===== config.mk =====
export PLATFORM = ihp-sg13g2
export DESIGN_NAME = dmem_ctrl
export DESIGN_NICKNAME = d
export VERILOG_FILES = /design/src/rtl/dmem_ctrl_pkg.sv /design/src/rtl/dmem_align.sv /design/src/rtl/dmem_ctrl.sv
export SDC_FILE = /design/constraint.sdc
export NUM_CORES = 1
export LEC_CHECK = 0
export BUFFER_PORTS_ARGS = -buffer_cell sg13g2_buf_2
export CAP_MARGIN = 20
export CORE_ASPECT_RATIO = 0.9
export CORE_UTILIZATION = 54
export CTS_CLUSTER_SIZE = 8
export DETAILED_ROUTE_END_ITERATION = 8
export PLACE_DENSITY_LB_ADDON = 0.2
export SYNTH_ARGS = -nofsm -noshare
export SYNTH_HDL_FRONTEND = slang
export SYNTH_HIERARCHICAL = 1
export SYNTH_SLANG_ARGS = --single-unit

===== constraint.sdc =====
create_clock -name clk -period 3 [get_ports clk]
set_clock_uncertainty 0.1 [all_clocks]
set_input_delay 0 -clock clk [delete_from_list [all_inputs] [get_ports clk]]
set_output_delay 0 -clock clk [all_outputs]
set_load 0.01 [all_outputs]

===== src/rtl/dmem_ctrl_pkg.sv =====
// Shared core constants for load/store decoding in the data-memory path.
package dmem_ctrl_pkg;

  localparam logic [6:0] OP_LOAD  = 7'b0000011;
  localparam logic [6:0] OP_STORE = 7'b0100011;

  localparam logic [2:0] F3_B  = 3'b000;
  localparam logic [2:0] F3_H  = 3'b001;
  localparam logic [2:0] F3_W  = 3'b010;
  localparam logic [2:0] F3_BU = 3'b100;
  localparam logic [2:0] F3_HU = 3'b101;

  // Unsigned variants only exist for loads.
  function automatic logic f3_legal(input logic is_store, input logic [2:0] f3);
    case (f3)
      F3_B, F3_H, F3_W: return 1'b1;
      F3_BU, F3_HU:     return !is_store;
      default:          return 1'b0;
    endcase
  endfunction

endpackage


===== src/rtl/dmem_align.sv =====
// Byte-lane steering: store enables/replication, load extraction/extension, misalignment.
module dmem_align
  import dmem_ctrl_pkg::*;
(
  input  logic [2:0]  funct3,
  input  logic [1:0]  ea_lo,
  input  logic [31:0] rs2,
  input  logic [31:0] rdata,
  output logic [3:0]  be,
  output logic [31:0] wdata,
  output logic [31:0] rdata_ext,
  output logic        misalign
);

  logic [7:0]  lane_b;
  logic [15:0] lane_h;

  always_comb begin
    lane_b    = rdata[{ea_lo, 3'b000} +: 8];
    lane_h    = ea_lo[1] ? rdata[31:16] : rdata[15:0];
    be        = 4'b1111;
    wdata     = rs2;
    misalign  = 1'b0;
    rdata_ext = rdata;

    case (funct3[1:0])
      2'b00: begin
        be    = 4'b0001 << ea_lo;
        wdata = {4{rs2[7:0]}};
      end
      2'b01: begin
        be       = 4'b0011 << ea_lo;
        wdata    = {2{rs2[15:0]}};
        misalign = ea_lo[0];
      end
      default: misalign = |ea_lo;
    endcase

    case (funct3)
      F3_B:    rdata_ext = {{24{lane_b[7]}}, lane_b};
      F3_BU:   rdata_ext = {24'b0, lane_b};
      F3_H:    rdata_ext = {{16{lane_h[15]}}, lane_h};
      F3_HU:   rdata_ext = {16'b0, lane_h};
      default: rdata_ext = rdata;
    endcase
  end

endmodule


===== src/rtl/dmem_ctrl.sv =====
// Load/store controller: effective address, memory request handshake, pipeline stall.
module dmem_ctrl
  import dmem_ctrl_pkg::*;
#(
  parameter int REG_WIDTH = 32,
  parameter int PC_WIDTH  = 32
) (
  input  logic                 clk,
  input  logic                 resetn,
  input  logic [6:0]           ex_opcode,
  input  logic [2:0]           ex_funct3,
  input  logic [REG_WIDTH-1:0] ex_rs1,
  input  logic [REG_WIDTH-1:0] ex_immVal,
  input  logic [REG_WIDTH-1:0] ex_rs2,
  input  logic [REG_WIDTH-1:0] mem_rdata,
  input  logic                 mem_ready,
  output logic                 mem_req,
  output logic                 mem_we,
  output logic [3:0]           mem_be,
  output logic [PC_WIDTH-1:0]  mem_adr,
  output logic [REG_WIDTH-1:0] mem_wdata,
  output logic [REG_WIDTH-1:0] dmem_rdata,
  output logic                 dmem_stall,
  output logic                 dmem_fault
);

  typedef enum logic [1:0] {IDLE, ACCESS, DONE} state_t;

  state_t state_q, state_d;

  logic [REG_WIDTH-1:0] ea_sum;
  logic [PC_WIDTH-1:0]  ea;
  logic                 is_load, is_store, is_mem, fault_now;
  logic [2:0]           f3_q, al_f3;
  logic [1:0]           off_q, al_off;
  logic                 fault_q;
  logic [3:0]           al_be;
  logic [31:0]          al_wdata, al_rdata;
  logic                 al_misalign;

  assign ea_sum   = ex_rs1 + ex_immVal;
  assign ea       = ea_sum[PC_WIDTH-1:0];
  assign is_load  = (ex_opcode == OP_LOAD);
  assign is_store = (ex_opcode == OP_STORE);
  assign is_mem   = is_load || is_store;

  // The aligner is shared: it sees live execute fields in IDLE and the
  // latched funct3/offset afterwards, so load extension uses stable values.
  assign al_f3  = (state_q == IDLE) ? ex_funct3 : f3_q;
  assign al_off = (state_q == IDLE) ? ea[1:0]   : off_q;

  dmem_align u_align (
    .funct3    (al_f3),
    .ea_lo     (al_off),
    .rs2       (ex_rs2),
    .rdata     (mem_rdata),
    .be        (al_be),
    .wdata     (al_wdata),
    .rdata_ext (al_rdata),
    .misalign  (al_misalign)
  );

  assign fault_now = !f3_legal(is_store, ex_funct3) || al_misalign;

  always_ff @(posedge clk or negedge resetn) begin
    if (!resetn) state_q <= IDLE;
    else         state_q <= state_d;
  end

  always_comb begin
    state_d    = state_q;
    dmem_stall = 1'b0;
    dmem_fault = 1'b0;
    case (state_q)
      IDLE: begin
        if (is_mem) begin
          dmem_stall = 1'b1;
          state_d    = fault_now ? DONE : ACCESS;
        end
      end
      ACCESS: begin
        dmem_stall = 1'b1;
        if (mem_ready) state_d = DONE;
      end
      DONE: begin
        dmem_fault = fault_q;
        state_d    = IDLE;
      end
      default: state_d = IDLE;
    endcase
  end

  always_ff @(posedge clk or negedge resetn) begin
    if (!resetn) begin
      mem_req    <= 1'b0;
      mem_we     <= 1'b0;
      mem_be     <= '0;
      mem_adr    <= '0;
      mem_wdata  <= '0;
      dmem_rdata <= '0;
      f3_q       <= '0;
      off_q      <= '0;
      fault_q    <= 1'b0;
    end else begin
      case (state_q)
        IDLE: begin
          if (is_mem) begin
            if (fault_now) begin
              fault_q    <= 1'b1;
              dmem_rdata <= '0;
            end else begin
              mem_req   <= 1'b1;
              mem_we    <= is_store;
              mem_be    <= is_store ? al_be : 4'b1111;
              mem_adr   <= {ea[PC_WIDTH-1:2], 2'b00};
              mem_wdata <= is_store ? al_wdata : '0;
              f3_q      <= ex_funct3;
              off_q     <= ea[1:0];
              fault_q   <= 1'b0;
            end
          end
        end
        ACCESS: begin
          if (mem_ready) begin
            mem_req <= 1'b0;
            if (!mem_we) dmem_rdata <= al_rdata;
          end
        end
        DONE: fault_q <= 1'b0;
        default: ;
      endcase
    end
  end

endmodule


==> flow_summary.toml, run 1 <==
[status]
outcome = "finished, violations left"
violations = "max-fanout violations"

[worst_setup_path]
required_ns = 3.08
worstPathArrival_ns = 2.69
cpPeakStageDelay_ns = 0.38
crit_slowest_cell = "dlygate4sd3_1"
critPathKind = "reg -> reg"
r2r_start = "state_q[1]"
cpLargestDelayFamily = "buffers and inverters"
cp.depth = 13
r2r_slack_ns = 0.38
crit_path_end = "mem_adr[31]"
r2r_cells = 13
crit_start = "state_q[1]"
r2r-end = "mem_adr[31]"
start_kind = "flop"
cp_max_fo = 8
path_cells = "nor2_1 -> a21oi_1 -> buf_1 -> nand2_1 -> nand2_1 -> nor3_1 -> nand2_1 -> buf_2 -> buf_1 -> buf_1 -> a21oi_1 -> nor3_1 -> dlygate4sd3_1"
path_buf_inv = 5
end_kind = "flop"

[floorplan]
ios = 245
core_um2 = 23400
start_util_pct = 55.5
die_area_um2 = 36200
row_count = 38
die_h_um = 182
die_width_um = 199
taps = 0

[power]
power_density_nw_per_um2 = 233
p_int_mw = 3.41
power_frac_clock_pct = 28.4
swShare_pct = 20.2
power_leakage_nw = 493
ir_worst_vdd_mv = 6.45
pwr-share-comb_pct = 20.4
switching_power_mw = 0.865
p_seq_share_pct = 51.2

[sta]
setup_violations = 0
worstMarginPinSlew_ns = 0.374
setup_tns_ns = 0
holdWs_ns = 0.00646
rsz0062_at_grt = "no"
fanout_violations = 1
fmax_mhz = 382
relSlewSlack_pct = 85.1
fin_crit_sh_pct = 87.3
finalHoldViolCount = 0
drv_slew = 0
fin_crit_ns = 2.62

[clock_network]
cts.clk_slew.worst_paths_ns = 0.03
hold_buffers = 149
cts-root-buf = "buf_8"
clkLatencyLatePin_ns = 0.29
postCtsSetupRepairBufs = 0
cts_resized = 0
cts_tree = "built"
cts_buffer_depth = 2
numCtsBuffers = 17
cts.sinks = 108
cts_max_level = 4

[logic_synthesis]
syn_inst = 925
synth_seq_cells = 108
yosys.cell_count.top_type = "nand2_1"
ys.flop_type = "dfrbpq_1"
synth_top_area_share_pct = 40.7
ys_top_cells_by_count = "nand2_1 (214), o21ai_1 (166), dfrbpq_1 (108), buf_1 (61), nor2_1 (57)"
ys_types = 38
synth.area.top_cells = "dfrbpq_1 (41%), nand2_1 (12%), o21ai_1 (12%), xnor2_1 (4.8%), mux2_1 (4.2%)"
syn_area_um2 = 13000
ys_warn_count = 4
syn_area_per_cell_um2 = 14.1
yosysTopAreaCell = "dfrbpq_1"
ys_seq_area_share_pct = 40.7

[routing]
vias = 7799
wl_metal2_mm = 17.8
dr.pass1.iters = 4
viasPerCell = 5.81
drtIter0Drc = 614
route.metal4.wl_mm = 2.33
antenna_left = 0
drc_errors = 0
wl_per_cell_um = 25.1
wl_mm = 33.7
wl_metal3_mm = 13.6

[job]
maxCapViolations = 0

[finish]
nets = 1481
fin_cells = 1342
syn_to_final_growth_pct = 40.8
drive_gt1_share_pct = 20.9
fin_util_pct = 78.1
multiInputGateArea_um2 = 6870
fill_cells = 932
post-route-cell-area_um2 = 18300
diodes = 0
regArea_um2 = 5290

[grt]
first_global_vias = 7783
grt_antenna_before_repair = 0
grt_max_degree = 17
grt_pass1_wl_mm = 52.1
grt.total_usage_pct = 12.3
gr-total-overflow = 0

[placed_design]
place_congestion = 0.546
dp_hpwl_mm = 24.5
dpl.cell_count = 1172
postPlaceCellArea_um2 = 15100
port_buffers = 242

[worst_hold_path]
hp-class = "in -> async"
[logic make-up (layout without fill, tap and decap cells)]
| group | Yosys count | count (layout) | synth area share [%] |
|---|---|---|---|
| xor+xnor | 62 | 62 | 6.92 |
| compound gates | 262 | 262 | 19.7 |
| buf+inv | 104 | 520 | 6.45 |
| mux | 30 | 30 | 4.19 |
| simple gates | 358 | 358 | 21.9 |
| flops | 108 | 108 | 40.7 |
| other cells | 1 | 2 | 0.0558 |
[stage by stage]
stage | setup slack (ns) | power, mW
floorplan | 0.922 | 2.60
global placement | 0.858 | 2.86
detailed placement | 0.775 | 2.87
CTS | 0.395 | 4.27
global route | 0.152 | 4.43
finish | 0.382 | 4.27
[state kept, by name, indices dropped and copies added (netlist names), 2 cells and up]
register and cells:
dmem_rdata 32, mem_wdata 32, mem_adr 30, mem_be 4
f3_q 3, off_q 2, state_q 2
[layer usage]
| layer | vias to the layer above | track usage, % |
|---|---|---|
| Metal4 | 2 | 0.995 |
| Metal2 | 3494 | 32.3 |
| Metal5 | - | 0 |
| Metal1 | 4011 | - |
| Metal3 | 292 | 17.5 |
[power by group through the flow]
stage	registers (mW)	clock network (mW)	logic [mW]
after CTS	2.19	1.22	0.855
final	2.19	1.21	0.871
after detailed placement	2.21	0	0.668
after global routing	2.20	1.28	0.951
after global placement	2.21	0	0.654
after floorplan	2.22	0	0.380
[final cells by class]
| type | instances | area share, % |
|---|---|---|
| tie | 2 | 0.0793 |
| sequential | 108 | 28.9 |
| timing repair buffer | 471 | 28.5 |
| multi-input combinational | 712 | 37.5 |
| clock inverter | 4 | 0.119 |
| inverter | 28 | 0.842 |
| clock buffer | 17 | 4.09 |
[worst register-to-register path: cells and delay by family (launching register included)]
family          cells  stage delay (ns)
flops               1             0.23
buf+inv             5             1.06
simple gates        6             0.82
compound gates      2             0.27
[worst min path at each step]
stage,startpoint,end,slack [ns],cells after the start
floorplan,mem_ready,state_q[0],-0.02,1
global placement,mem_ready,state_q[0],0.06,2
detailed placement,mem_ready,state_q[0],0.07,2
CTS,resetn,dmem_rdata[12],0.0008,2
global route,ex_rs1[7],mem_adr[8],0.003,5
finish,resetn,dmem_rdata[12],0.006,2
[layout by cell type, fill, tap and decap left out, types with 4 or more instances in the layout]
cell type	netlist	routed
a21o_1	27	27
buf_16	1	16
mux2_1	30	30
nor4_1	4	4
nand3_1	7	7
xnor2_1	43	43
inv_1	27	31
buf_1	61	78
dlygate4sd3_1	0	149
xor2_1	19	19
nand2_1	214	214
buf_2	8	244
and2_1	15	15
a21oi_1	31	31
nand2_2	9	9
nor2b_1	14	14
a221oi_1	5	5
nor3_1	14	14
or2_1	10	10
o21ai_1	166	166
dfrbpq_1	108	108
nor2_1	57	57
a22oi_1	31	31
Note: power is estimated with default switching activity, not from simulation.
==> inputs of run 2 (changes only) <==
--- a/config.mk
+++ b/config.mk
@@ -11,7 +11,7 @@
 export CORE_UTILIZATION = 54
 export CTS_CLUSTER_SIZE = 8
 export DETAILED_ROUTE_END_ITERATION = 8
-export PLACE_DENSITY_LB_ADDON = 0.2
+export PLACE_DENSITY = 0.84
 export SYNTH_ARGS = -nofsm -noshare
 export SYNTH_HDL_FRONTEND = slang
 export SYNTH_HIERARCHICAL = 1
==> run 2 against run 1 <==
Net effect: the flow finishes with violations (max-fanout violations, negative setup slack); critical endpoint is now mem_adr[5]; routed wire length grew 17%; maximum frequency is 14% lower; total power grew 1.6%; cell count grew 2.2%; sequential share of layout area down 0.42 points; global-route usage increased by 1.7 points; critical path type is now in -> reg; setup slack worse by 0.42 ns; utilization grew 1.2 points.
==> flow_summary.toml, run 2 (synthesized netlist as in run 1, its figures left out) <==
[finish]
drive_gt1_share_pct = 20.5
final_common_cell = "buf_2"
top_regs = "dmem_rdata x32, mem_wdata x32, mem_adr x30"
nets = 1511
diodes = 0
fin_cells = 1372
final_cell_mix = "buf_2 (243), nand2_1 (214), o21ai_1 (166)"
syn_to_final_growth_pct = 42.9

[routing]
wl_mm = 39.5
vias = 8668
antenna_left = 0
wl_per_cell_um = 28.8
wl_metal2_mm = 20.3
route.metal4.wl_mm = 4.34
drc_errors = 0
wl_metal3_mm = 14.8
drtIter0Drc = 864
viasPerCell = 6.32
dr.pass1.iters = 4

[worst_hold_path]
hp-class = "in -> reg"

[worst_setup_path]
crit_slowest_cell = "dlygate4sd3_1"
cpLargestDelayFamily = "buffers and inverters"
cpPeakStageDelay_ns = 0.41
path_buf_inv = 17
end_kind = "flop"
critPathKind = "in -> reg"
cp_max_fo = 3
cpMostUsedCell = "buf_1"
required_ns = 3.07
start_kind = "primary input"
worstPathArrival_ns = 3.10

[power]
p_seq_share_pct = 50.5
switching_power_mw = 0.919
swShare_pct = 21.2
ir_worst_vdd_mv = 4.03
power_density_nw_per_um2 = 234
power_frac_clock_pct = 28.2
p_int_mw = 3.42
pwr-share-comb_pct = 21.3
power_leakage_nw = 489

[sta]
rsz0062_at_grt = "yes"
finalHoldViolCount = 0
fin_crit_ns = 3.04
fmax_mhz = 329
setup_violations = 1
worstMarginPinSlew_ns = 0.438
fin_ws_ns = -0.0391
fanout_violations = 1
relSlewSlack_pct = 82.5
drv_slew = 0
fin_crit_sh_pct = 101

[grt]
grt_pass1_wl_mm = 58.1
grt.total_usage_pct = 14.0
grt_max_degree = 17
first_global_vias = 7997
grt_antenna_before_repair = 0
gr-total-overflow = 0

[clock_network]
cts_max_level = 4
cts_buffer_depth = 2
cts-root-buf = "buf_8"
cts_tree = "built"
numCtsBuffers = 17
cts.sinks = 108
clkLatencyLatePin_ns = 0.30
cts.clk_slew.worst_paths_ns = 0.03

[placed_design]
dpl.cell_count = 1173
dp_hpwl_mm = 25.2
dp_slack_ns = 0.716
place_congestion = 0.564
port_buffers = 242

[status]
violations = "max-fanout violations, negative setup slack"
outcome = "finished, violations left"

[floorplan]
ios = 245
die_area_um2 = 36200
die_h_um = 182
row_count = 38
start_util_pct = 55.5
die_width_um = 199
core_um2 = 23400
taps = 0

[job]
maxCapViolations = 0
==> run 2: what timing repair did <==
action                     CTS  global route
hold buffers               154             0
setup buffers                0            24
hold endpoints to repair   108             0
setup endpoints to repair    0             1
resized for setup            0             1
==> run 2: final timing paths <==
check                               start        endpoint  slack (ns)  depth (start not counted)
min reg2reg                dmem_rdata[28]  dmem_rdata[28]        0.18                          2
max                          ex_immVal[0]      mem_adr[5]       -0.04                         25
min                         mem_rdata[10]  dmem_rdata[10]        0.01                          5
max reg2reg                    state_q[1]   dmem_rdata[6]        0.30                         12
max in group asynchronous          resetn   mem_wdata[22]        1.60                          6
min in group asynchronous          resetn  dmem_rdata[22]        0.21                          2
==> run 2: layout make-up <==
type / instances / area (um2)
timing repair buffer: 501 / 5480
inverter: 28 / 154
clock inverter: 4 / 21.8
sequential: 108 / 5290
tie: 2 / 14.5
clock buffer: 17 / 749
fill: 869 / 4860
multi-input combinational: 712 / 6870
==> run 2: power by group through the flow <==
| stage | clock network, mW | logic, mW | registers [mW] |
|---|---|---|---|
| after floorplan | 0 | 0.380 | 2.22 |
| after global placement | 0 | 0.652 | 2.21 |
| after detailed placement | 0 | 0.669 | 2.21 |
| after CTS | 1.22 | 0.866 | 2.19 |
| after global routing | 1.28 | 0.998 | 2.20 |
| final | 1.22 | 0.924 | 2.19 |
==> run 2: worst register-to-register path: cells and delay by family, from the launching register on <==
kind,cells,stage delay (ns)
DFF,1,0.24
buffers and inverters,4,0.93
and+or+nand+nor,5,0.74
muxes,1,0.30
AOI/OAI and AO/OA,2,0.25
==> run 2: stage by stage <==
step                      area [um2]  TNS [ns]  util (%)  hold slack (ns)  power, mW
after floorplan                13000         0         -          -0.0186       2.60
after global placement         15100         0      64.5           0.0650       2.86
after detailed placement       15100         0      64.5           0.0810       2.88
after CTS                      18400         0      78.5          0.00287       4.28
after global routing           18600    -0.362      79.3           0.0187       4.48
final                          18600   -0.0391      79.3           0.0105       4.34
==> run 2: routing by layer <==
metal	part of all wire [%]	GRT usage (%)
Metal5	0.15	0
Metal4	11	1.30
Metal3	38	18.8
Metal2	51	37.9
==> inputs of run 3 (changes only) <==
--- a/config.mk
+++ b/config.mk
@@ -11,6 +11,7 @@
 export CORE_UTILIZATION = 54
 export CTS_CLUSTER_SIZE = 8
 export DETAILED_ROUTE_END_ITERATION = 8
+export MAX_ROUTING_LAYER = Metal4
 export PLACE_DENSITY = 0.84
 export SYNTH_ARGS = -nofsm -noshare
 export SYNTH_HDL_FRONTEND = slang
==> constraint.sdc (replaced) <==
create_clock -name clk -period 3.1 [get_ports clk]
set_clock_uncertainty 0.1 [all_clocks]
set_input_delay 0 -clock clk [delete_from_list [all_inputs] [get_ports clk]]
set_output_delay 0 -clock clk [all_outputs]
set_load 0.01 [all_outputs]
==> run 3 against run 2 <==
Net effect: the run ends with max-fanout violations unresolved; cell count shrank 1.5%; total power down 3.4%; hold slack improved by 0.019 ns; sequential cell count stayed put; via count shrank 1.7%; sequential share of layout area is 0.19 points higher; utilization fell by 0.52 points; critical path depth decreased by 8; routed wire length fell by 1.6%; global-route usage increased by 5.2 points; die area is the same.
==> flow_summary.toml, run 3 (synthesized netlist as in run 1, its figures left out) <==
[sta]
setup_violations = 0
relSlewSlack_pct = 84.0
finalHoldViolCount = 0
fin_crit_sh_pct = 94.1
fin_crit_ns = 2.92
fanout_violations = 1
rsz0062_at_grt = "no"
worstMarginPinSlew_ns = 0.401
drv_slew = 0
setup_tns_ns = 0
fmax_mhz = 343

[routing]
wl_per_cell_um = 28.7
wl_metal3_mm = 14.9
drtIter0Drc = 798
viasPerCell = 6.30
vias = 8518
dr.pass1.iters = 5
drc_errors = 0
antenna_left = 0
wl_metal2_mm = 20.2
route.metal4.wl_mm = 3.74
wl_mm = 38.8

[floorplan]
start_util_pct = 55.5
die_width_um = 199
core_um2 = 23400
taps = 0
row_count = 38
die_area_um2 = 36200
die_h_um = 182
ios = 245

[placed_design]
dpl.cell_count = 1172
place_congestion = 0.703
dp_hpwl_mm = 25.5
port_buffers = 242

[power]
power_leakage_nw = 497
power_density_nw_per_um2 = 227
p_total_mw = 4.19
ir_worst_vdd_mv = 8.82

[clock_network]
clkLatencyLatePin_ns = 0.29
cts_tree = "built"
cts-root-buf = "buf_8"
cts_max_level = 4
numCtsBuffers = 17
cts_buffer_depth = 2
cts.sinks = 108
cts.clk_slew.worst_paths_ns = 0.03

[worst_setup_path]
path_buf_inv = 5
worstPathArrival_ns = 2.98
path_cells = "dlygate4sd3_1 -> buf_2 -> a22oi_1 -> nor3_2 -> o21ai_1 -> a21oi_2 -> nor3_1 -> o21ai_1 -> a21oi_1 -> dlygate4sd3_1 -> nor2_2 -> a21o_1 -> o21ai_1 -> dlygate4sd3_1 -> xnor2_1 -> dlygate4sd3_1 -> o21ai_1"
critPathKind = "in -> reg"
cpLargestDelayFamily = "buffers and inverters"
end_kind = "flop"
crit_slowest_cell = "dlygate4sd3_1"
cpPeakStageDelay_ns = 0.42
cp_max_fo = 3
required_ns = 3.16
start_kind = "primary input"

[job]
maxCapViolations = 0

[finish]
final_cell_mix = "buf_2 (243), nand2_1 (214), o21ai_1 (166)"
drive_gt1_share_pct = 20.9
diodes = 0
top_regs = "dmem_rdata x32, mem_wdata x32, mem_adr x30"
fill_cells = 875
syn_to_final_growth_pct = 42.0
final_common_cell = "buf_2"
fin_util_pct = 78.8
nets = 1491
fin_cells = 1352

[grt]
grt_pass1_wl_mm = 58.1
grt.total_usage_pct = 19.2
first_global_vias = 8042
grt_max_degree = 17
grt_antenna_before_repair = 0
gr-total-overflow = 0

[worst_hold_path]
hp-class = "in -> reg"

[status]
outcome = "finished, violations left"
violations = "max-fanout violations"
[run 3: cell types whose count changed in the layout (fill, tap and decap cells not counted), sizes merged]
cell         delta
buf            -22
dlygate4sd3     +2
[run 3: worst paths after layout]
| check | from | end | slack [ns] | depth (start not counted) |
|---|---|---|---|---|
| setup / recovery | ex_immVal[0] | mem_adr[9] | 0.18 | 17 |
| setup reg to reg | state_q[1] | dmem_rdata[2] | 0.48 | 11 |
| max in group asynchronous | resetn | state_q[0] | 1.88 | 5 |
| hold / removal | ex_immVal[13] | mem_adr[13] | 0.03 | 4 |
| hold reg to reg | mem_adr[4] | mem_adr[4] | 0.18 | 2 |
| min in group asynchronous | resetn | mem_wdata[3] | 0.23 | 2 |
[run 3: repair_timing]
item,4_1_cts,5_1_grt
resized for setup,0,2
hold buffers,156,0
setup buffers,0,3
endpoints found under the setup margin,0,1
endpoints found under the hold margin,105,0
[run 3: worst reg2reg max path: stages (launching register included)]
cell	delay, ns
dfrbpq_1	0.25
nor2_1	0.31
mux2_1	0.19
buf_1	0.18
buf_1	0.21
nor2b_1	0.15
o21ai_1	0.36
nand2_1	0.13
nand2_1	0.05
dlygate4sd3_1	0.37
nand2_1	0.05
o21ai_1	0.12
[run 3: final cells by class]
cell class,instances,area (um2),area share [%]
flip-flops and latches,108,5290,28.7
tie cells,2,14.5,0.0786
clock buffers,17,749,4.06
multi-input cells,712,6880,37.2
repair buffers,481,5350,29.0
inverters,28,154,0.835
clock inverters,4,21.8,0.118
[run 3: metrics by stage]
step | setup slack [ns] | hold WS [ns] | area [um2]
after floorplan | 1.02 | -0.0186 | 13000
after global placement | 0.863 | 0.0669 | 15100
after detailed placement | 0.716 | 0.0718 | 15100
after CTS | 0.228 | 0.00430 | 18400
after global routing | 0.0132 | 0.0284 | 18500
final | 0.184 | 0.0298 | 18500
[run 3: routing by layer]
metal	track usage, %	share of wire (%)
Metal2	38.4	52
Metal5	-	0
Metal3	18.3	38
Metal4	1.19	9.6
[run 3: power breakdown]
part           switching (mW)  total, mW  internal [mW]
Combinational           0.420      0.887          0.467
Sequential             0.0542       2.12           2.07
Clock                   0.408       1.18          0.776
Total                   0.882       4.19           3.31
